<file path="config.mk">
export PLATFORM = asap7
export DESIGN_NAME = logic_op_arbiter
export DESIGN_NICKNAME = d
export VERILOG_FILES = /design/src/rtl/logic_op_arbiter.sv
export SDC_FILE = /design/constraint.sdc
export NUM_CORES = 1
export LEC_CHECK = 0
export BUFFER_PORTS_ARGS = -buffer_cell BUFx2_ASAP7_75t_R
export CAP_MARGIN = 40
export CORE_MARGIN = 1.2
export CORE_UTILIZATION = 47
export CORNER = BC
export DETAILED_ROUTE_END_ITERATION = 6
export GPL_TIMING_DRIVEN = 0
export PLACE_DENSITY = 0.82
export SYNTH_ARGS = -nofsm -noshare
export SYNTH_HDL_FRONTEND = slang
export SYNTH_SLANG_ARGS = --single-unit
</file>
<file path="constraint.sdc">
# times in ps, capacitances in fF
create_clock -name clk -period 226 [get_ports clk]
set_clock_uncertainty 20 [all_clocks]
set_input_delay 33.9 -clock clk [delete_from_list [all_inputs] [get_ports clk]]
set_output_delay 33.9 -clock clk [all_outputs]
set_load 1 [all_outputs]
</file>
<file path="src/rtl/logic_op_arbiter.sv">
// Round-robin shared evaluator of Verilog logical ops (!, &&, ||) on dual-rail 4-state operands.
// One-entry result buffer with valid/ready on both sides; saturating per-requester handoff counters.
module logic_op_arbiter #(
  parameter int W1    = 3,
  parameter int W2    = 4,
  parameter int CNT_W = 16
) (
  input  logic             clk,
  input  logic             rst,
  input  logic             a_valid,
  output logic             a_ready,
  input  logic [1:0]       a_op,
  input  logic [W1-1:0]    a_val1,
  input  logic [W1-1:0]    a_x1,
  input  logic [W2-1:0]    a_val2,
  input  logic [W2-1:0]    a_x2,
  input  logic             b_valid,
  output logic             b_ready,
  input  logic [1:0]       b_op,
  input  logic [W1-1:0]    b_val1,
  input  logic [W1-1:0]    b_x1,
  input  logic [W2-1:0]    b_val2,
  input  logic [W2-1:0]    b_x2,
  output logic             res_valid,
  input  logic             res_ready,
  output logic             res_val,
  output logic             res_x,
  output logic             res_id,
  output logic [CNT_W-1:0] a_count,
  output logic [CNT_W-1:0] b_count
);

  typedef enum logic {EMPTY = 1'b0, FULL = 1'b1} state_t;

  state_t           state_q, state_d;
  logic             ptr_q, ptr_d;        // 1: B has priority on the next tie
  logic             res_val_q, res_val_d;
  logic             res_x_q, res_x_d;
  logic             res_id_q, res_id_d;
  logic [CNT_W-1:0] a_count_q, a_count_d;
  logic [CNT_W-1:0] b_count_q, b_count_d;

  logic          can_accept, grant_a, grant_b, accept, handoff;
  logic [1:0]    sel_op;
  logic [W1-1:0] sel_val1, sel_x1;
  logic [W2-1:0] sel_val2, sel_x2;
  logic          t1, f1, t2, f2;
  logic          new_val, new_x;

  always_comb begin
    can_accept = (state_q == EMPTY) || res_ready;
    grant_a    = !rst && can_accept && a_valid && (!b_valid || !ptr_q);
    grant_b    = !rst && can_accept && b_valid && (!a_valid || ptr_q);
    accept     = grant_a || grant_b;
    handoff    = (state_q == FULL) && res_ready;

    sel_op   = grant_b ? b_op   : a_op;
    sel_val1 = grant_b ? b_val1 : a_val1;
    sel_x1   = grant_b ? b_x1   : a_x1;
    sel_val2 = grant_b ? b_val2 : a_val2;
    sel_x2   = grant_b ? b_x2   : a_x2;

    // An operand is TRUE on any known 1, FALSE only when fully known and all 0.
    t1 = |(sel_val1 & ~sel_x1);
    f1 = ~|(sel_val1 | sel_x1);
    t2 = |(sel_val2 & ~sel_x2);
    f2 = ~|(sel_val2 | sel_x2);

    new_val = 1'b0;
    new_x   = 1'b0;
    case (sel_op)
      2'b00: begin
        new_val = f1;
        new_x   = !t1 && !f1;
      end
      2'b01: begin
        new_val = f2;
        new_x   = !t2 && !f2;
      end
      2'b10: begin
        new_val = !(f1 || f2) && t1 && t2;
        new_x   = !(f1 || f2) && !(t1 && t2);
      end
      default: begin
        new_val = t1 || t2;
        new_x   = !(t1 || t2) && !(f1 && f2);
      end
    endcase

    state_d   = state_q;
    if (accept)
      state_d = FULL;
    else if (handoff)
      state_d = EMPTY;

    ptr_d     = accept ? grant_a : ptr_q;
    res_val_d = accept ? new_val : res_val_q;
    res_x_d   = accept ? new_x   : res_x_q;
    res_id_d  = accept ? grant_b : res_id_q;

    a_count_d = a_count_q;
    b_count_d = b_count_q;
    if (handoff && !res_id_q && (a_count_q != {CNT_W{1'b1}}))
      a_count_d = a_count_q + CNT_W'(1);
    if (handoff && res_id_q && (b_count_q != {CNT_W{1'b1}}))
      b_count_d = b_count_q + CNT_W'(1);
  end

  always_ff @(posedge clk) begin
    if (rst) begin
      state_q   <= EMPTY;
      ptr_q     <= 1'b0;
      res_val_q <= 1'b0;
      res_x_q   <= 1'b0;
      res_id_q  <= 1'b0;
      a_count_q <= '0;
      b_count_q <= '0;
    end else begin
      state_q   <= state_d;
      ptr_q     <= ptr_d;
      res_val_q <= res_val_d;
      res_x_q   <= res_x_d;
      res_id_q  <= res_id_d;
      a_count_q <= a_count_d;
      b_count_q <= b_count_d;
    end
  end

  assign a_ready   = grant_a;
  assign b_ready   = grant_b;
  assign res_valid = (state_q == FULL);
  assign res_val   = res_val_q;
  assign res_x     = res_x_q;
  assign res_id    = res_id_q;
  assign a_count   = a_count_q;
  assign b_count   = b_count_q;

endmodule

</file>
* After elaboration in Yosys (flattened, before gate mapping) *
Cells that the tools add are included.

operators by class
  add/sub/neg operators = 2
  multiply operators = 0
  div/mod/pow operators = 0
  magnitude comparators = 0
  equality and inequality tests = 4
  shift-type cells = 0
  muxes and demuxes = 9
  bitwise gates (word level) = 7
  reductions and logical operators = 43

operators with widths
  cell                                                              count
  16-bit by 1-bit adder with 16-bit output (second input constant)  2
  16-bit != test (second input constant)                            2
  1-bit logical AND                                                 18
  1-bit zero test                                                   13
  4-bit 2-to-1 mux                                                  2
  4-bit OR reduction                                                2
  1-bit logical OR                                                  6
  3-bit 2-to-1 mux                                                  2
  1-bit case mux with 3 select lines                                2
  3-bit OR reduction                                                2
  4-bit bitwise AND                                                 1
  4-bit inverter                                                    1
  4-bit OR                                                          1
  3-bit bitwise AND                                                 1
  3-bit inverter                                                    1
  3-bit OR                                                          1
  2-bit by 1-bit == test with 1-bit output (second input constant)  1
  2-bit == test (second input constant)                             1
  2-bit zero test                                                   1
  1-bit 2-to-1 mux                                                  2
  2-bit 2-to-1 mux                                                  1
  2-bit nonzero test                                                1
  1-bit inverter                                                    1

word-level totals
  bits in registers = 37
  latch bits = 0
  bits in writable memories = 0
  memory bits (read-only) = 0
  input port bits = 37
  output and inout bits = 38
  word-level logic and storage cells = 72
  memories kept = 0

* Depth between registers and ports, before layout *
Gate-level depths: netlist of the first run.

  depth in word-level cells = 14
  gate-level depth with buffers = 8

* Least setup slack after synthesis of the first run *
Ideal clock, no wire load.

  kind = register -> register
  start point = reg ptr_q
  end point = reg res_x_q (netlist: res_x)
  library setup time = 10.1 ps
  data arrival time = 230.6 ps
  data required time = 195.9 ps
  path slack = -34.7 ps
  cell stages (with the launch flop) = 9
  path buffers = 1
  cell sequence = DFFHQNx1 AND2x2 OR4x1 BUFx6f OR5x1 AO22x1 AND4x1 OR3x1 OA211x2

on the way
  cells in the longest elaborated chain, start to end = 10
  elaborated cells on any way between the ends = 41
  classes of those cells = 2 x eq/ne; 6 x mux; 6 x bitwise; 27 x reduce/logical

ends and longest elaborated chain
  what                                              RTL line  RTL
  from (decl)                                       36        logic ptr_q, ptr_d;
  from (signal assigned)                            120       ptr_q <= ptr_d;
  1-bit logical OR                                  53        grant_b = !rst && can_accept && b_valid && (!a_valid || ptr_q);
  1-bit logical AND                                 53
  4-bit 2-to-1 mux, or another cell as far along    60        sel_val2 = grant_b ? b_val2 : a_val2;
  4-bit OR, or another cell as far along            67        f2 = ~|(sel_val2 | sel_x2);
  4-bit OR reduction, or another cell as far along  67
  1-bit zero test, or another cell as far along     67
  1-bit logical AND, or another cell as far along   86        new_x = !(t1 || t2) && !(f1 && f2);
  1-bit zero test (on tied branches)                86, 82
  1-bit logical AND (on tied branches)              86, 82
  1-bit case mux with 3 select lines                71        case (sel_op)
  to (signal assigned)                              122       res_x_q <= res_x_d;
  to (decl)                                         38        logic res_x_q, res_x_d;

Several ways; a longest one is shown, not always the timed one.
A chain may end at the register's enable or synchronous reset.

* Worst setup path after layout of the first run *
  start point = reg ptr_q
  end point = reg res_val_q (netlist: res_val)

on the way
  cells in the longest elaborated chain, start to end = 11
  elaborated cells on any way between the ends = 32
  classes of those cells = 2 x eq/ne; 6 x mux; 6 x bitwise; 18 x reduce/logical

ends and longest elaborated chain
  what                                                      RTL line  RTL
  1-bit logical OR                                          53
  1-bit logical AND                                         53
  4-bit 2-to-1 mux, or another cell as far along            60
  4-bit OR or 3-bit OR (tied branches)                      67, 65
  4-bit OR reduction or 3-bit OR reduction (tied branches)  67, 65
  1-bit zero test (on tied branches)                        67, 65
  1-bit logical OR                                          81        new_val = !(f1 || f2) && t1 && t2;
  1-bit zero test                                           81
  1-bit logical AND (2 in series)                           81
  1-bit case mux with 3 select lines                        71
  to (signal assigned)                                      121       res_val_q <= res_val_d;
  to (decl)                                                 37        logic res_val_q, res_val_d;

Several ways; a longest one is shown, not always the timed one.

==> results of run 1 <==
[Yosys cell counts (4+ instances only)]
master / instances
INVx1_ASAP7_75t_R: 56
DFFHQNx1_ASAP7_75t_R: 37
AND3x1_ASAP7_75t_R: 24
OR3x1_ASAP7_75t_R: 22
NAND2x1_ASAP7_75t_R: 16
OR4x1_ASAP7_75t_R: 13
AND2x2_ASAP7_75t_R: 12
AO21x1_ASAP7_75t_R: 8
NOR2x1_ASAP7_75t_R: 8
OR2x2_ASAP7_75t_R: 8
XNOR2x2_ASAP7_75t_R: 8
OAI21x1_ASAP7_75t_R: 7
OA21x2_ASAP7_75t_R: 6
OR5x1_ASAP7_75t_R: 6
BUFx2_ASAP7_75t_R: 5
AO22x1_ASAP7_75t_R: 4
AOI21x1_ASAP7_75t_R: 4
OA211x2_ASAP7_75t_R: 4
[per-layer routing]
layer	track usage, %	vias to the layer above
M1	-	1128
M2	14.5	1371
M3	15.0	181
M4	4.60	35
M5	2.46	0
M6	0	0
M7	0	-
[sequential cells by signal, indices dropped and copies added, names as in the netlist]
name,flops
a_count,16
b_count,16
ptr_q,1
res_id,1
res_val,1
res_valid,1
res_x,1
[cells by family (layout without fill, tap and decap cells)]
family	count (synthesis)	count (layout)
compound gates	41	41
simple gates	115	115
fa+ha+maj	1	1
flops	37	37
buf+inv	64	181
xor+xnor	8	8
[critical path: stages, from the launching register on]
cell and delay (ps):
DFFHQNx1_ASAP7_75t_R 42, AND2x2_ASAP7_75t_R 17, OR4x1_ASAP7_75t_R 33, BUFx6f_ASAP7_75t_R 19, OR5x1_ASAP7_75t_R 26, AO22x2_ASAP7_75t_R 22, OR3x1_ASAP7_75t_R 20, OA211x2_ASAP7_75t_R 26
AOI211x1_ASAP7_75t_R 11
[report_power, final]
group          total, mW  switching, mW  internal [mW]
Sequential         0.253        0.00236          0.251
Combinational     0.0908         0.0417         0.0491
Clock              0.191         0.0892          0.102
[stage by stage]
stage	std cells	area, µm²	setup slack, ps	hold WS, ps
2_1_floorplan	266	31.2	-24.4	17.0
3_3_place_gp	397	38.2	-34.8	18.1
3_5_place_dp	397	38.2	-36.3	18.8
4_1_cts	435	41.8	-25.1	-16.1
5_1_grt	441	42.5	-31.3	10.9
6_report	441	42.5	-23.1	11.7
[final timing paths]
path / from / endpoint / slack, ps / cells past startpoint
max: ptr_q$_SDFFE_PP0P_ / res_val$_SDFFE_PP0P_ / -23 / 8
min: rst / b_count[15]$_SDFFE_PP0P_ / 12 / 4
min reg2reg: b_count[15]$_SDFFE_PP0P_ / b_count[15]$_SDFFE_PP0P_ / 19 / 1
max reg2reg: ptr_q$_SDFFE_PP0P_ / res_val$_SDFFE_PP0P_ / -23 / 8
[timing repair]
action | in CTS | in global routing
setup buffers | 27 | 5
pin swaps | 10 | 16
setup endpoints to repair | 17 | 14
hold buffers | 3 | 2
endpoints found under the hold margin | 7 | 6
gates resized for setup | 2 | 3
[layout make-up]
type                            count  area [µm²]  area share, %
Multi-Input combinational cell    165        17.4           41.0
Sequential cell                    37        10.8           25.4
Timing Repair Buffer              110        8.56           20.2
Inverter                           57        2.51           5.91
Tap cell                           58        1.69           3.98
Clock buffer                        7       0.919           2.16
Buffer                              6       0.525           1.24
Clock inverter                      1      0.0729          0.172
==> results, run 1 <==
- The total CTS buffers is 5.
- The floorplan step defined a core boundary enclosing about 63 µm².
- The largest total area in the synthesized netlist belongs to DFFHQNx1_ASAP7_75t_R.
- The power density over cell area is between 10,000 and 15,000 nW/µm².
- After detailed routing, the total wire length is 675 µm.
- Global routing used 7.48% of the available tracks across all layers.
- The summed instance area of the synthesized netlist is 31.0 µm².
- Counting the fill cells in the layout gives 313.
- The sum of negative setup slack is -52.2 ps.
- The remaining global-route overflow is 0.
- The number of nets with antenna violations after routing is 0.
- The type of origin of the critical path is a register.
- The area share of the largest cell type after synthesis is roughly a third.
- In this run the number of H-tree levels came out at 2.
- The leakage dissipation is 28.7 nW.
- In this run the clock root is driven by a BUFx2_ASAP7_75t_R.
- The net count of the finished layout is 419.
- Row generation in the floorplan step produced 29 rows.
- The iteration count of the initial detailed-routing pass is 2.
- The setup-violating endpoint count in the final report is 5.
- After technology mapping, the gate count stands at 266.
- TritonCTS built the clock tree.
- For this design the top-level I/O count stands at 75.
- The die covers 111 µm².
- The tool flagged a number of max-cap violations equal to 0.
- The routed length on M3 is 319 µm.
- The synthesis-to-finish area growth is 37.0%.
- A synthesized cell averages 0.116 µm².
- Across all layers, the routed design uses 2,715 vias.
- The worst endpoint required time is 234 ps.
- Yosys attributes the largest share of cell area to DFFHQNx1_ASAP7_75t_R 35%, INVx1_ASAP7_75t_R 7.9%, AND3x1_ASAP7_75t_R 6.8%.
- The library cell used most frequently in the layout, excluding fill and tap cells, is BUFx2_ASAP7_75t_R.
- The actual transition at the worst max-transition pin is 42.9 ps.
- The vertical die dimension is 10.5 µm.
- In the final layout, the share of cells above drive strength 1 is 44.9%.
- The average vias per placed instance is 6.16.
- The DRC violations left is 0.
- The total inserted antenna cells is 0.
- The run finished, with violations left.
- The library cells used most frequently in the layout, excluding fill and tap cells, are 86 x BUFx2_ASAP7_75t_R, 56 x INVx1_ASAP7_75t_R, 37 x DFFHQNx1_ASAP7_75t_R.
- The wire length of the first global-routing pass is about 1100 µm.
- The final reports fail on setup timing.
- VDD sags by at most 5170 µV.
- In the synthesized netlist the async set-or-reset flop fraction comes to 0%.
- After layout, the design draws a total of roughly 0.54 mW.
- The share of the core filled with cells is 67.4%.
- The critical path is of the reg -> reg type.
- The part of the Yosys area used for sequential elements is 34.8%.
- The initial utilization of the core area, before any placement, comes to 49.2%.
- The pin count of the biggest net entering global routing is 13.
- For this run, the number of Yosys warnings is 1.
- Headroom to the max-slew limit came out at 86.6%.
- The total count of hold-check failures in the final report came to 0.
- The M4 wire length is ~90 µm.
- Setup repair after global routing could not meet its margin everywhere.
- The post-synthesis net count is 303.
- The min-delay analysis places its worst path in the category in -> reg.
- Along the worst path, the maximum fanout reaches 6.
- The horizontal die dimension is 10.5 µm.
- The area share of fa/ha/maj cells after synthesis is 0.424%.
- Summing the areas of all and, or, nand and nor instances in the mapped netlist gives 34.4% of the synthesized area.
- The wire length per cell after detailed routing is 1.53 µm.
- The violation count after the first detailed-route iteration is 45.
- The final count of pins violating max slew is 0.
- Setup slack on the critical path of the routed design comes to -23.1 ps.
- The worst setup path is captured at a register.
- The clock transition at the registers of the reported paths is 27 ps.
- The xor/xnor share of the synthesized area is 4.14%.
- The largest buffer count on any clock path is 2.
- The detailed router used layers up to and including M5.
- The number of different library cells used by synthesis comes to 29.
- Detailed placement finished with a half-perimeter wire length of between 500 and 600 µm.
- The data arrival time at the worst-slack endpoint is around 260 ps.
- The largest family of logic cells by synthesized area is simple AND/OR/NAND/NOR gates.
- The number of global-route vias before repair is approximately 2,700.
- The dominant register cell in the synthesized netlist is DFFHQNx1_ASAP7_75t_R.
- The length of routed wiring on M2 is 237 µm.
- Dividing the final minimum period by the clock period gives 110%.
- In this run, synthesis produced a sequential element count of 37.
- The number of I/O port buffers is 73.
- The worst path in the final design needs a cycle of about 250 ps, including I/O delays and setup.
- The final estimated routing congestion in global placement is 0.512.
- Clock tree synthesis found a total of 37 sinks.
- The fraction of the mapped netlist area in compound gates is 16.2%.
- For the worst-skew pair, the clock arrives at the later sink with an insertion delay of 39 ps.
- Static timing analysis puts the maximum clock frequency at 4010 MHz.
No activity file was read; power rests on OpenSTA's default activity.
==> run 2, diff against run 1 <==
--- a/config.mk
+++ b/config.mk
@@ -11,7 +11,6 @@
 export CORE_UTILIZATION = 47
 export CORNER = BC
 export DETAILED_ROUTE_END_ITERATION = 6
-export GPL_TIMING_DRIVEN = 0
 export PLACE_DENSITY = 0.82
 export SYNTH_ARGS = -nofsm -noshare
 export SYNTH_HDL_FRONTEND = slang
==> run 2 against run 1 <==
  * The flow still finishes with violations (setup timing)
  * Setup slack improved by 2.8 ps
  * Register-to-register slack improved by 3 ps
  * Via count fell by 0.99%
  * Utilization rose by 0.74 points
  * Total power fell by 4.8%
  * Critical path depth did not move
  * Routed wire length fell by 0.89%
  * Clock power fell by 15%
  * Final area rose by 1.1%
  * Largest cell class unchanged
==> results, run 2 (same netlist as run 1, synthesis figures left out) <==
- The count of H-tree levels built during CTS came to 2 (unchanged).
- The number of clock sinks seen by CTS was 37 (unchanged).
- The actual transition at the worst max-transition pin is 41.2 ps (was 42.9 ps).
- The worst endpoint required time is 234 ps (about the same).
- The total count of hold-check failures in the final report is 0 (unchanged).
- The average vias per placed instance is 6.03 (was 6.16).
- The worst reg2reg path endpoint was res_val$_SDFFE_PP0P_ (unchanged).
- The vertical die dimension is 10.5 µm (unchanged).
- The slowest cell on the critical path is DFFHQNx1_ASAP7_75t_R (unchanged).
- The gate family responsible for the most delay along the worst path is simple AND/OR/NAND/NOR gates (unchanged).
- The final count of pins violating max slew was 0 (unchanged).
- The post-route minimum period is 246 ps (was 249 ps).
- The register-to-register path setup slack was -20 ps (was -23 ps).
- The share of the core filled with cells is 68.1% (was 67.4%).
- The wire length per cell after detailed routing is 1.50 µm (was 1.53 µm).
- The net count reported at finish came to 424 (was 419).
- The clock transition at the registers of the reported paths is 28 ps (was 27 ps).
- The sum of negative setup slack came to -40.8 ps (was -52.2 ps).
- The classification of the worst-slack hold path is in -> reg (unchanged).
- The number of rows in the core area is 29 (unchanged).
- The number of global-route vias before repair was 2,662 (was 2,668).
- The DRC violations left is 0 (unchanged).
- The share of post-route cells with drive strength above 1 is 45.1% (was 44.9%).
- The endpoint type of the worst setup path is a register (unchanged).
- The total of fill cells in the finished design is 354 (was 313).
- The worst hold path startpoint is rst (unchanged).
- The synthesis-to-finish area growth was 38.5% (was 37.0%).
- The worst hold path endpoint was a_count[15]$_SDFFE_PP0P_ (was b_count[15]$_SDFFE_PP0P_).
- The sum of buffers and inverters on the critical path is 1 (unchanged).
- The horizontal die dimension came to 10.5 µm (unchanged).
- The largest buffer count on any clock path came to 2 (unchanged).
- The initial standard-cell utilization of the core is 49.2% (unchanged).
- The pin count of the biggest net entering global routing is 23 (was 13).
- The type of origin of the critical path is a register (unchanged).
- The worst ir drop on vdd is 2800 µV (was 5170 µV).
- Failing checks: setup timing (unchanged).
- The remaining global-route overflow is 0 (unchanged).
- The number of nets with antenna violations after routing is 0 (unchanged).
- The number of max-cap violations is 0 (unchanged).
- The overall die area is 111 µm² (unchanged).
- Status: finished, violations left (unchanged).
- Highest-count cells in the layout ignoring fill and taps: 79 x BUFx2_ASAP7_75t_R, 56 x INVx1_ASAP7_75t_R, 42 x BUFx3_ASAP7_75t_R (was 86 x BUFx2_ASAP7_75t_R, 56 x INVx1_ASAP7_75t_R, 37 x DFFHQNx1_ASAP7_75t_R).
- The origin of the critical flop-to-flop path is ptr_q$_SDFFE_PP0P_ (unchanged).
- The global router's overall resource usage came to 7.76% (was 7.48%).
- The highest metal layer with signal wires is M5 (unchanged).
- The setup slack of the critical path after layout was -20.3 ps (was -23.1 ps).
- The start-to-end type of the worst setup path is reg -> reg (unchanged).
- The wire length of the first global-routing pass is 1130 µm (was 1110 µm).
- The total CTS buffers is 5 (unchanged).
- The setup-violating endpoint count in the final report is 3 (was 5).
- The number of cells traversed by the worst register-to-register path was 8 (unchanged).
- The largest fanout on the critical path is 7 (was 6).
- The leading cell type in the layout, fill and taps excluded is BUFx2_ASAP7_75t_R (unchanged).
- The worst-case headroom to the max-slew limit came to 87.1% (was 86.6%).
- The share of the clock period used by the worst path is 109% (was 110%).
- Setup repair after global routing missed its margin: true (unchanged).
- The clock tree from TritonCTS is built (unchanged).
- The iteration count of the initial detailed-routing pass came to 4 (was 2).
- The data arrival time at the worst-slack endpoint is 255 ps (was 257 ps).
- The biggest cell delay along the critical path is 43 ps (was 42 ps).
- The HPWL after detailed placement is 564 µm (was 523 µm).
- The routed via count is 2,688 (was 2,715).
- The most numerous cell type found on the critical path is OR3x1_ASAP7_75t_R.
- Chain of cells forming the critical path: AND2x2 -> OR4x1 -> BUFx3 -> OR3x1 -> AO22x2 -> OR3x1 -> OA211x2 -> AOI211x1 (was AND2x2 -> OR4x1 -> BUFx6f -> OR5x1 -> AO22x2 -> OR3x1 -> OA211x2 -> AOI211x1).
- The maximum clock frequency is 4060 MHz (was 4010 MHz).
- The violation count after the first detailed-route iteration is 73 (was 45).
- The routed length on M3 is 323 µm (was 319 µm).
- The length of routed wiring on M2 is 240 µm (was 237 µm).
- The number of I/O port buffers is 74 (was 73).
- The power density over cell area is 11,900 nW/µm² (was 12,600 nW/µm²).
- The number of non-filler instances in the completed layout is 446 (was 441).
- The total inserted antenna cells is 0 (unchanged).
- The M4 wire length is 81 µm (was 92 µm).
- The root buffer cell is BUFx2_ASAP7_75t_R (unchanged).
- The total wire length after detailed routing is 669 µm (was 675 µm).
- The number of instances on the worst hold path was 4 (unchanged).
- The number of placed instances with taps included was 435 (was 397).
- The insertion delay of the later-clocked pin in the worst-skew pair is 40 ps (was 39 ps).
- The placeable core region is 63.0 µm² (unchanged).
- The final estimated routing congestion in global placement is 0.531 (was 0.512).
- The leakage dissipation is 29.5 nW (was 28.7 nW).
- The count of pins on the block boundary is 75 (unchanged).
## run 2: cell count changes in the layout (fill, tap and decap cells not counted), sizes merged
| cell | delta |
|---|---|
| BUF | +5 |
## run 2: routing by layer
layer / up-vias / GRT usage [%]
M1: 1137 / -
M5: 0 / 2.39
M6: 0 / 0
M4: 34 / 4.24
M2: 1373 / 15.4
M3: 144 / 15.8
M7: - / 0
## run 2: report_power, final
part           internal (mW)  switching, mW  total [mW]
combinational         0.0511         0.0416      0.0928
clock                 0.0742         0.0889       0.163
sequential             0.251        0.00257       0.254
## run 2: worst register-to-register path, stage by stage (launching register included)
cell and delay (ps):
DFFHQNx1_ASAP7_75t_R 43, AND2x2_ASAP7_75t_R 19, OR4x1_ASAP7_75t_R 32, BUFx3_ASAP7_75t_R 23, OR3x1_ASAP7_75t_R 21, AO22x2_ASAP7_75t_R 21, OR3x1_ASAP7_75t_R 20, OA211x2_ASAP7_75t_R 26
AOI211x1_ASAP7_75t_R 10
## run 2: worst max-delay path by stage
stage / from / depth (start not counted) / slack [ps] / end
floorplan: ptr_q$_SDFFE_PP0P_ / 8 / -24 / res_val$_SDFFE_PP0P_
global placement: a_valid / 9 / -21 / res_x$_SDFFE_PP0P_
detailed placement: a_valid / 9 / -27 / res_x$_SDFFE_PP0P_
CTS: ptr_q$_SDFFE_PP0P_ / 8 / -20 / res_val$_SDFFE_PP0P_
global route: ptr_q$_SDFFE_PP0P_ / 8 / -27 / res_val$_SDFFE_PP0P_
finish: ptr_q$_SDFFE_PP0P_ / 8 / -20 / res_val$_SDFFE_PP0P_
## run 2: stage by stage
step           power [mW]  worst slack (ps)  hold WS, ps  cell area, µm²
6_report            0.510             -20.3         4.54            42.9
5_1_grt             0.522             -27.3         4.09            42.9
4_1_cts             0.512             -20.2         3.47            42.8
3_5_place_dp        0.354             -27.1         18.5            41.7
3_3_place_gp        0.353             -21.0         18.1            41.7
2_1_floorplan       0.317             -24.4         17.0            31.2
## run 2: area by class of cell
type | count | area (µm²) | area share (%)
well taps | 58 | 1.69 | 3.94
inverters | 57 | 2.51 | 5.84
flip-flops and latches | 37 | 10.8 | 25.1
clock buffers | 7 | 0.714 | 1.66
multi-input cells | 165 | 17.3 | 40.4
repair buffers | 121 | 9.80 | 22.8
clock inverters | 1 | 0.102 | 0.238
## run 2: what timing repair did
item,CTS,global route
hold buffers,2,0
endpoints found under the setup margin,5,12
pin swaps,8,16
setup buffers,0,1
endpoints found under the hold margin,6,0
gates resized for setup,4,2
gates cloned,0,0
==> run 3, diff against run 2 <==
--- a/config.mk
+++ b/config.mk
@@ -8,10 +8,11 @@
 export BUFFER_PORTS_ARGS = -buffer_cell BUFx2_ASAP7_75t_R
 export CAP_MARGIN = 40
 export CORE_MARGIN = 1.2
-export CORE_UTILIZATION = 47
+export CORE_UTILIZATION = 56
 export CORNER = BC
 export DETAILED_ROUTE_END_ITERATION = 6
-export PLACE_DENSITY = 0.82
+export PLACE_DENSITY = 0.91
+export REMOVE_ABC_BUFFERS = 1
 export SYNTH_ARGS = -nofsm -noshare
 export SYNTH_HDL_FRONTEND = slang
 export SYNTH_SLANG_ARGS = --single-unit
==> constraint.sdc (replaced) <==
# times in ps, capacitances in fF
create_clock -name clk -period 295 [get_ports clk]
set_clock_uncertainty 20 [all_clocks]
set_input_delay 44.25 -clock clk [delete_from_list [all_inputs] [get_ports clk]]
set_output_delay 44.25 -clock clk [all_outputs]
set_load 1 [all_outputs]
==> run 3 against run 2 <==
  * The flow now finishes without violations
  * Total power is 25% lower
  * Sequential share of layout area rose by 2.9 points
  * Sequential cell count stayed put
  * Routed wire length down 5.8%
  * Via count decreased by 4.8%
  * Combinational power fell by 36%
  * Setup slack gained 44 ps
  * Sequential power fell by 23%
  * Global-route usage grew 0.32 points
  * Die area shrank 13%
  * Fmax decreased by 9.3%
  * Cell count down 11%
  * Critical path type unchanged
==> results, run 3 (same netlist as run 1, synthesis figures left out) <==
- Status: finished, final reports clean (was finished, violations left).
- The violation count after the first detailed-route iteration is 25 (was 73).
- The number of instances on the worst hold path was 3 (was 4).
- The overall die area was 96.8 µm² (was 111 µm²).
- Setup repair after global routing missed its margin: false (was true).
- The post-cts resize count is 0 (was 4).
- The vertical die dimension came to 9.84 µm (was 10.5 µm).
- The power density over cell area is 9870 nW/µm² (was 11,900 nW/µm²).
- The leakage dissipation is 23.3 nW (was 29.5 nW).
- The clock transition at the registers of the reported paths is 28 ps (about the same).
- The sequential cell area in the final layout is 10.8 µm² (unchanged).
- The sum of negative setup slack came to 0 ps (was -40.8 ps).
- The start-to-end type of the worst setup path is reg -> reg (unchanged).
- The iteration count of the initial detailed-routing pass came to 2 (was 4).
- The final count of pins violating max slew is 0 (unchanged).
- The setup slack of the critical path after layout is 23.5 ps (was -20.3 ps).
- The placeable core region is 51.6 µm² (was 63.0 µm²).
- The global routing's busiest layer is M3 (unchanged).
- Highest-count cells in the layout ignoring fill and taps: 79 x BUFx2_ASAP7_75t_R, 56 x INVx1_ASAP7_75t_R, 37 x DFFHQNx1_ASAP7_75t_R (was 79 x BUFx2_ASAP7_75t_R, 56 x INVx1_ASAP7_75t_R, 42 x BUFx3_ASAP7_75t_R).
- The total wire length after detailed routing was 630 µm (was 669 µm).
- The net switching fraction of the power is 26.2% (was 26.1%).
- The global routing usage on M3 is 16.4% (was 15.8%).
- The DRC violations left was 0 (unchanged).
- The insertion delay of the later-clocked pin in the worst-skew pair is 40 ps (about the same).
- The switching component of the power is 0.0995 mW (was 0.133 mW).
- The post-route minimum period is 271 ps (was 246 ps).
- The total CTS buffers is 5 (unchanged).
- The clock group share of total power is 32.8% (was 32.0%).
- The root buffer cell is BUFx2_ASAP7_75t_R (unchanged).
- The setup-violating endpoint count in the final report is 0 (was 3).
- The maximum clock frequency is 3680 MHz (was 4060 MHz).
- The endpoint type of the worst setup path is a register (unchanged).
- The count of H-tree levels built during CTS is 2 (unchanged).
- The leading cell type in the layout, fill and taps excluded is BUFx2_ASAP7_75t_R (unchanged).
- The HPWL after detailed placement is 518 µm (was 564 µm).
- The worst slack on hold paths is 7.40 ps (was 4.54 ps).
- The number of global-route vias before repair is 2,564 (was 2,662).
- The total count of hold-check failures in the final report is 0 (unchanged).
- The actual transition at the worst max-transition pin was 62.2 ps (was 41.2 ps).
- The worst reg2reg path endpoint is res_val$_SDFFE_PP0P_ (unchanged).
- The total of fill cells in the finished design is 283 (was 354).
- The share of post-route cells with drive strength above 1 came to 37.1% (was 45.1%).
- The pin count of the biggest net entering global routing is 31 (was 23).
- The clock tree from TritonCTS is built (unchanged).
- The number of clock sinks seen by CTS is 37 (unchanged).
- The register-to-register path setup slack came to 24 ps (was -20 ps).
- The share of the clock period used by the worst path is 92.0% (was 109%).
- The type of origin of the critical path is a register (unchanged).
- The initial standard-cell utilization of the core was 60.1% (was 49.2%).
- The final instance area is 38.5 µm² (was 42.9 µm²).
- The post-CTS setup buffer count is 0 (unchanged).
- The data arrival time at the worst-slack endpoint is 279 ps (was 255 ps).
- The number of nets with antenna violations after routing came to 0 (unchanged).
- The wire length of the first global-routing pass is 1050 µm (was 1130 µm).
- The largest buffer count on any clock path is 2 (unchanged).
- The sequential fraction of design power is 51.5% (was 49.8%).
- The routed via count is 2,559 (was 2,688).
- The global router's overall resource usage came to 8.08% (was 7.76%).
- The standard cell area after detailed placement was 37.6 µm² (was 41.7 µm²).
- The largest fanout on the critical path came to 8 (was 7).
- The origin of the critical flop-to-flop path is ptr_q$_SDFFE_PP0P_ (unchanged).
- The number of rows in the core area came to 26 (was 29).
- The cell-internal power is 0.280 mW (was 0.376 mW).
- The count of pins on the block boundary is 75 (unchanged).
- The placement-stage worst setup slack was 20.7 ps (was -27.1 ps).
- The worst ir drop on vdd is 2560 µV (was 2800 µV).
- The M4 capacity usage during global routing is 3.68% (was 4.24%).
- The average vias per placed instance was 6.45 (was 6.03).
- The share of the core filled with cells was 74.6% (was 68.1%).
- The combinational group share of total power is 15.7% (was 18.2%).
- The net count reported at finish is 381 (was 424).
- The remaining global-route overflow is 0 (unchanged).
- The number of buffers added to fix hold violations after cts is 0 (was 2).
- The total inserted antenna cells is 0 (unchanged).
- The synthesis-to-finish area growth is 24.1% (was 38.5%).
- The final estimated routing congestion in global placement is 0.514 (was 0.531).
- The number of cells traversed by the worst register-to-register path was 8 (unchanged).
- The combined area of the multi-input logic cells is 17.1 µm² (was 17.3 µm²).
- The worst endpoint required time was 303 ps (was 234 ps).
- The horizontal die dimension is 9.84 µm (was 10.5 µm).
- The number of I/O port buffers is 74 (unchanged).
- The worst-case headroom to the max-slew limit is 80.5% (was 87.1%).
- The M2 track demand over resource is 15.8% (was 15.4%).
- The worst hold path startpoint was rst (unchanged).
- The number of max-cap violations is 0 (unchanged).
- The worst hold path endpoint was b_count[15]$_SDFFE_PP0P_ (was a_count[15]$_SDFFE_PP0P_).
- The wire length per cell after detailed routing is 1.59 µm (was 1.50 µm).
- The classification of the worst-slack hold path is in -> reg (unchanged).
==> run 3: cell types whose count changed in the layout (fill, tap and decap cells not counted) <==
cell | before | now
AND2x2_ASAP7_75t_R | 11 | 12
AND2x4_ASAP7_75t_R | 1 | 0
AO22x1_ASAP7_75t_R | 3 | 4
AO22x2_ASAP7_75t_R | 1 | 0
BUFx3_ASAP7_75t_R | 42 | 4
BUFx6f_ASAP7_75t_R | 5 | 0
NAND3x1_ASAP7_75t_R | 0 | 1
NAND3x2_ASAP7_75t_R | 1 | 0
OR3x1_ASAP7_75t_R | 21 | 22
OR3x2_ASAP7_75t_R | 1 | 0
OR5x1_ASAP7_75t_R | 5 | 6
OR5x2_ASAP7_75t_R | 1 | 0
==> run 3: how the worst max path moves through the flow <==
stage / start / end / slack, ps / cells after the start
global route: ptr_q$_SDFFE_PP0P_ / res_val$_SDFFE_PP0P_ / 15 / 8
global placement: a_valid / res_x$_SDFFE_PP0P_ / 24 / 9
detailed placement: a_valid / res_x$_SDFFE_PP0P_ / 21 / 9
finish: ptr_q$_SDFFE_PP0P_ / res_val$_SDFFE_PP0P_ / 24 / 8
floorplan: ptr_q$_SDFFE_PP0P_ / res_x$_SDFFE_PP0P_ / 14 / 8
CTS: ptr_q$_SDFFE_PP0P_ / res_val$_SDFFE_PP0P_ / 25 / 8
==> run 3: area by class of cell <==
type / instances / share of cell area (%)
Clock buffer: 7 / 1.86
Clock inverter: 1 / 0.265
Inverter: 57 / 6.52
Multi-Input combinational cell: 165 / 44.4
Sequential cell: 37 / 28.1
Tap cell: 52 / 3.94
Timing Repair Buffer: 78 / 14.9
==> run 3: critical path: stages, from the launching register on <==
cell,delay (ps)
DFFHQNx1_ASAP7_75t_R,50
AND2x2_ASAP7_75t_R,21
OR4x1_ASAP7_75t_R,33
BUFx3_ASAP7_75t_R,22
OR5x1_ASAP7_75t_R,32
AO22x1_ASAP7_75t_R,23
OR3x1_ASAP7_75t_R,21
OA211x2_ASAP7_75t_R,26
AOI211x1_ASAP7_75t_R,10
==> run 3: through the flow <==
step | total power, mW | std cells
detailed placement | 0.263 | 389
global route | 0.389 | 397
CTS | 0.380 | 397
global placement | 0.262 | 389
finish | 0.380 | 397
floorplan | 0.240 | 259
==> run 3: power by group through the flow <==
stage	combinational, mW	clock (mW)	sequential, mW
finish	0.0597	0.124	0.196
CTS	0.0597	0.125	0.196
detailed placement	0.0595	0	0.203
floorplan	0.0368	0	0.203
global route	0.0629	0.131	0.196
global placement	0.0587	0	0.203
==> run 3: per-layer routing <==
layer | wire, µm | part of all wire, %
M7 | 0 | 0
M6 | 0 | 0
M5 | 34 | 5.4
M4 | 57 | 9.0
M3 | 307 | 49
M2 | 231 | 37
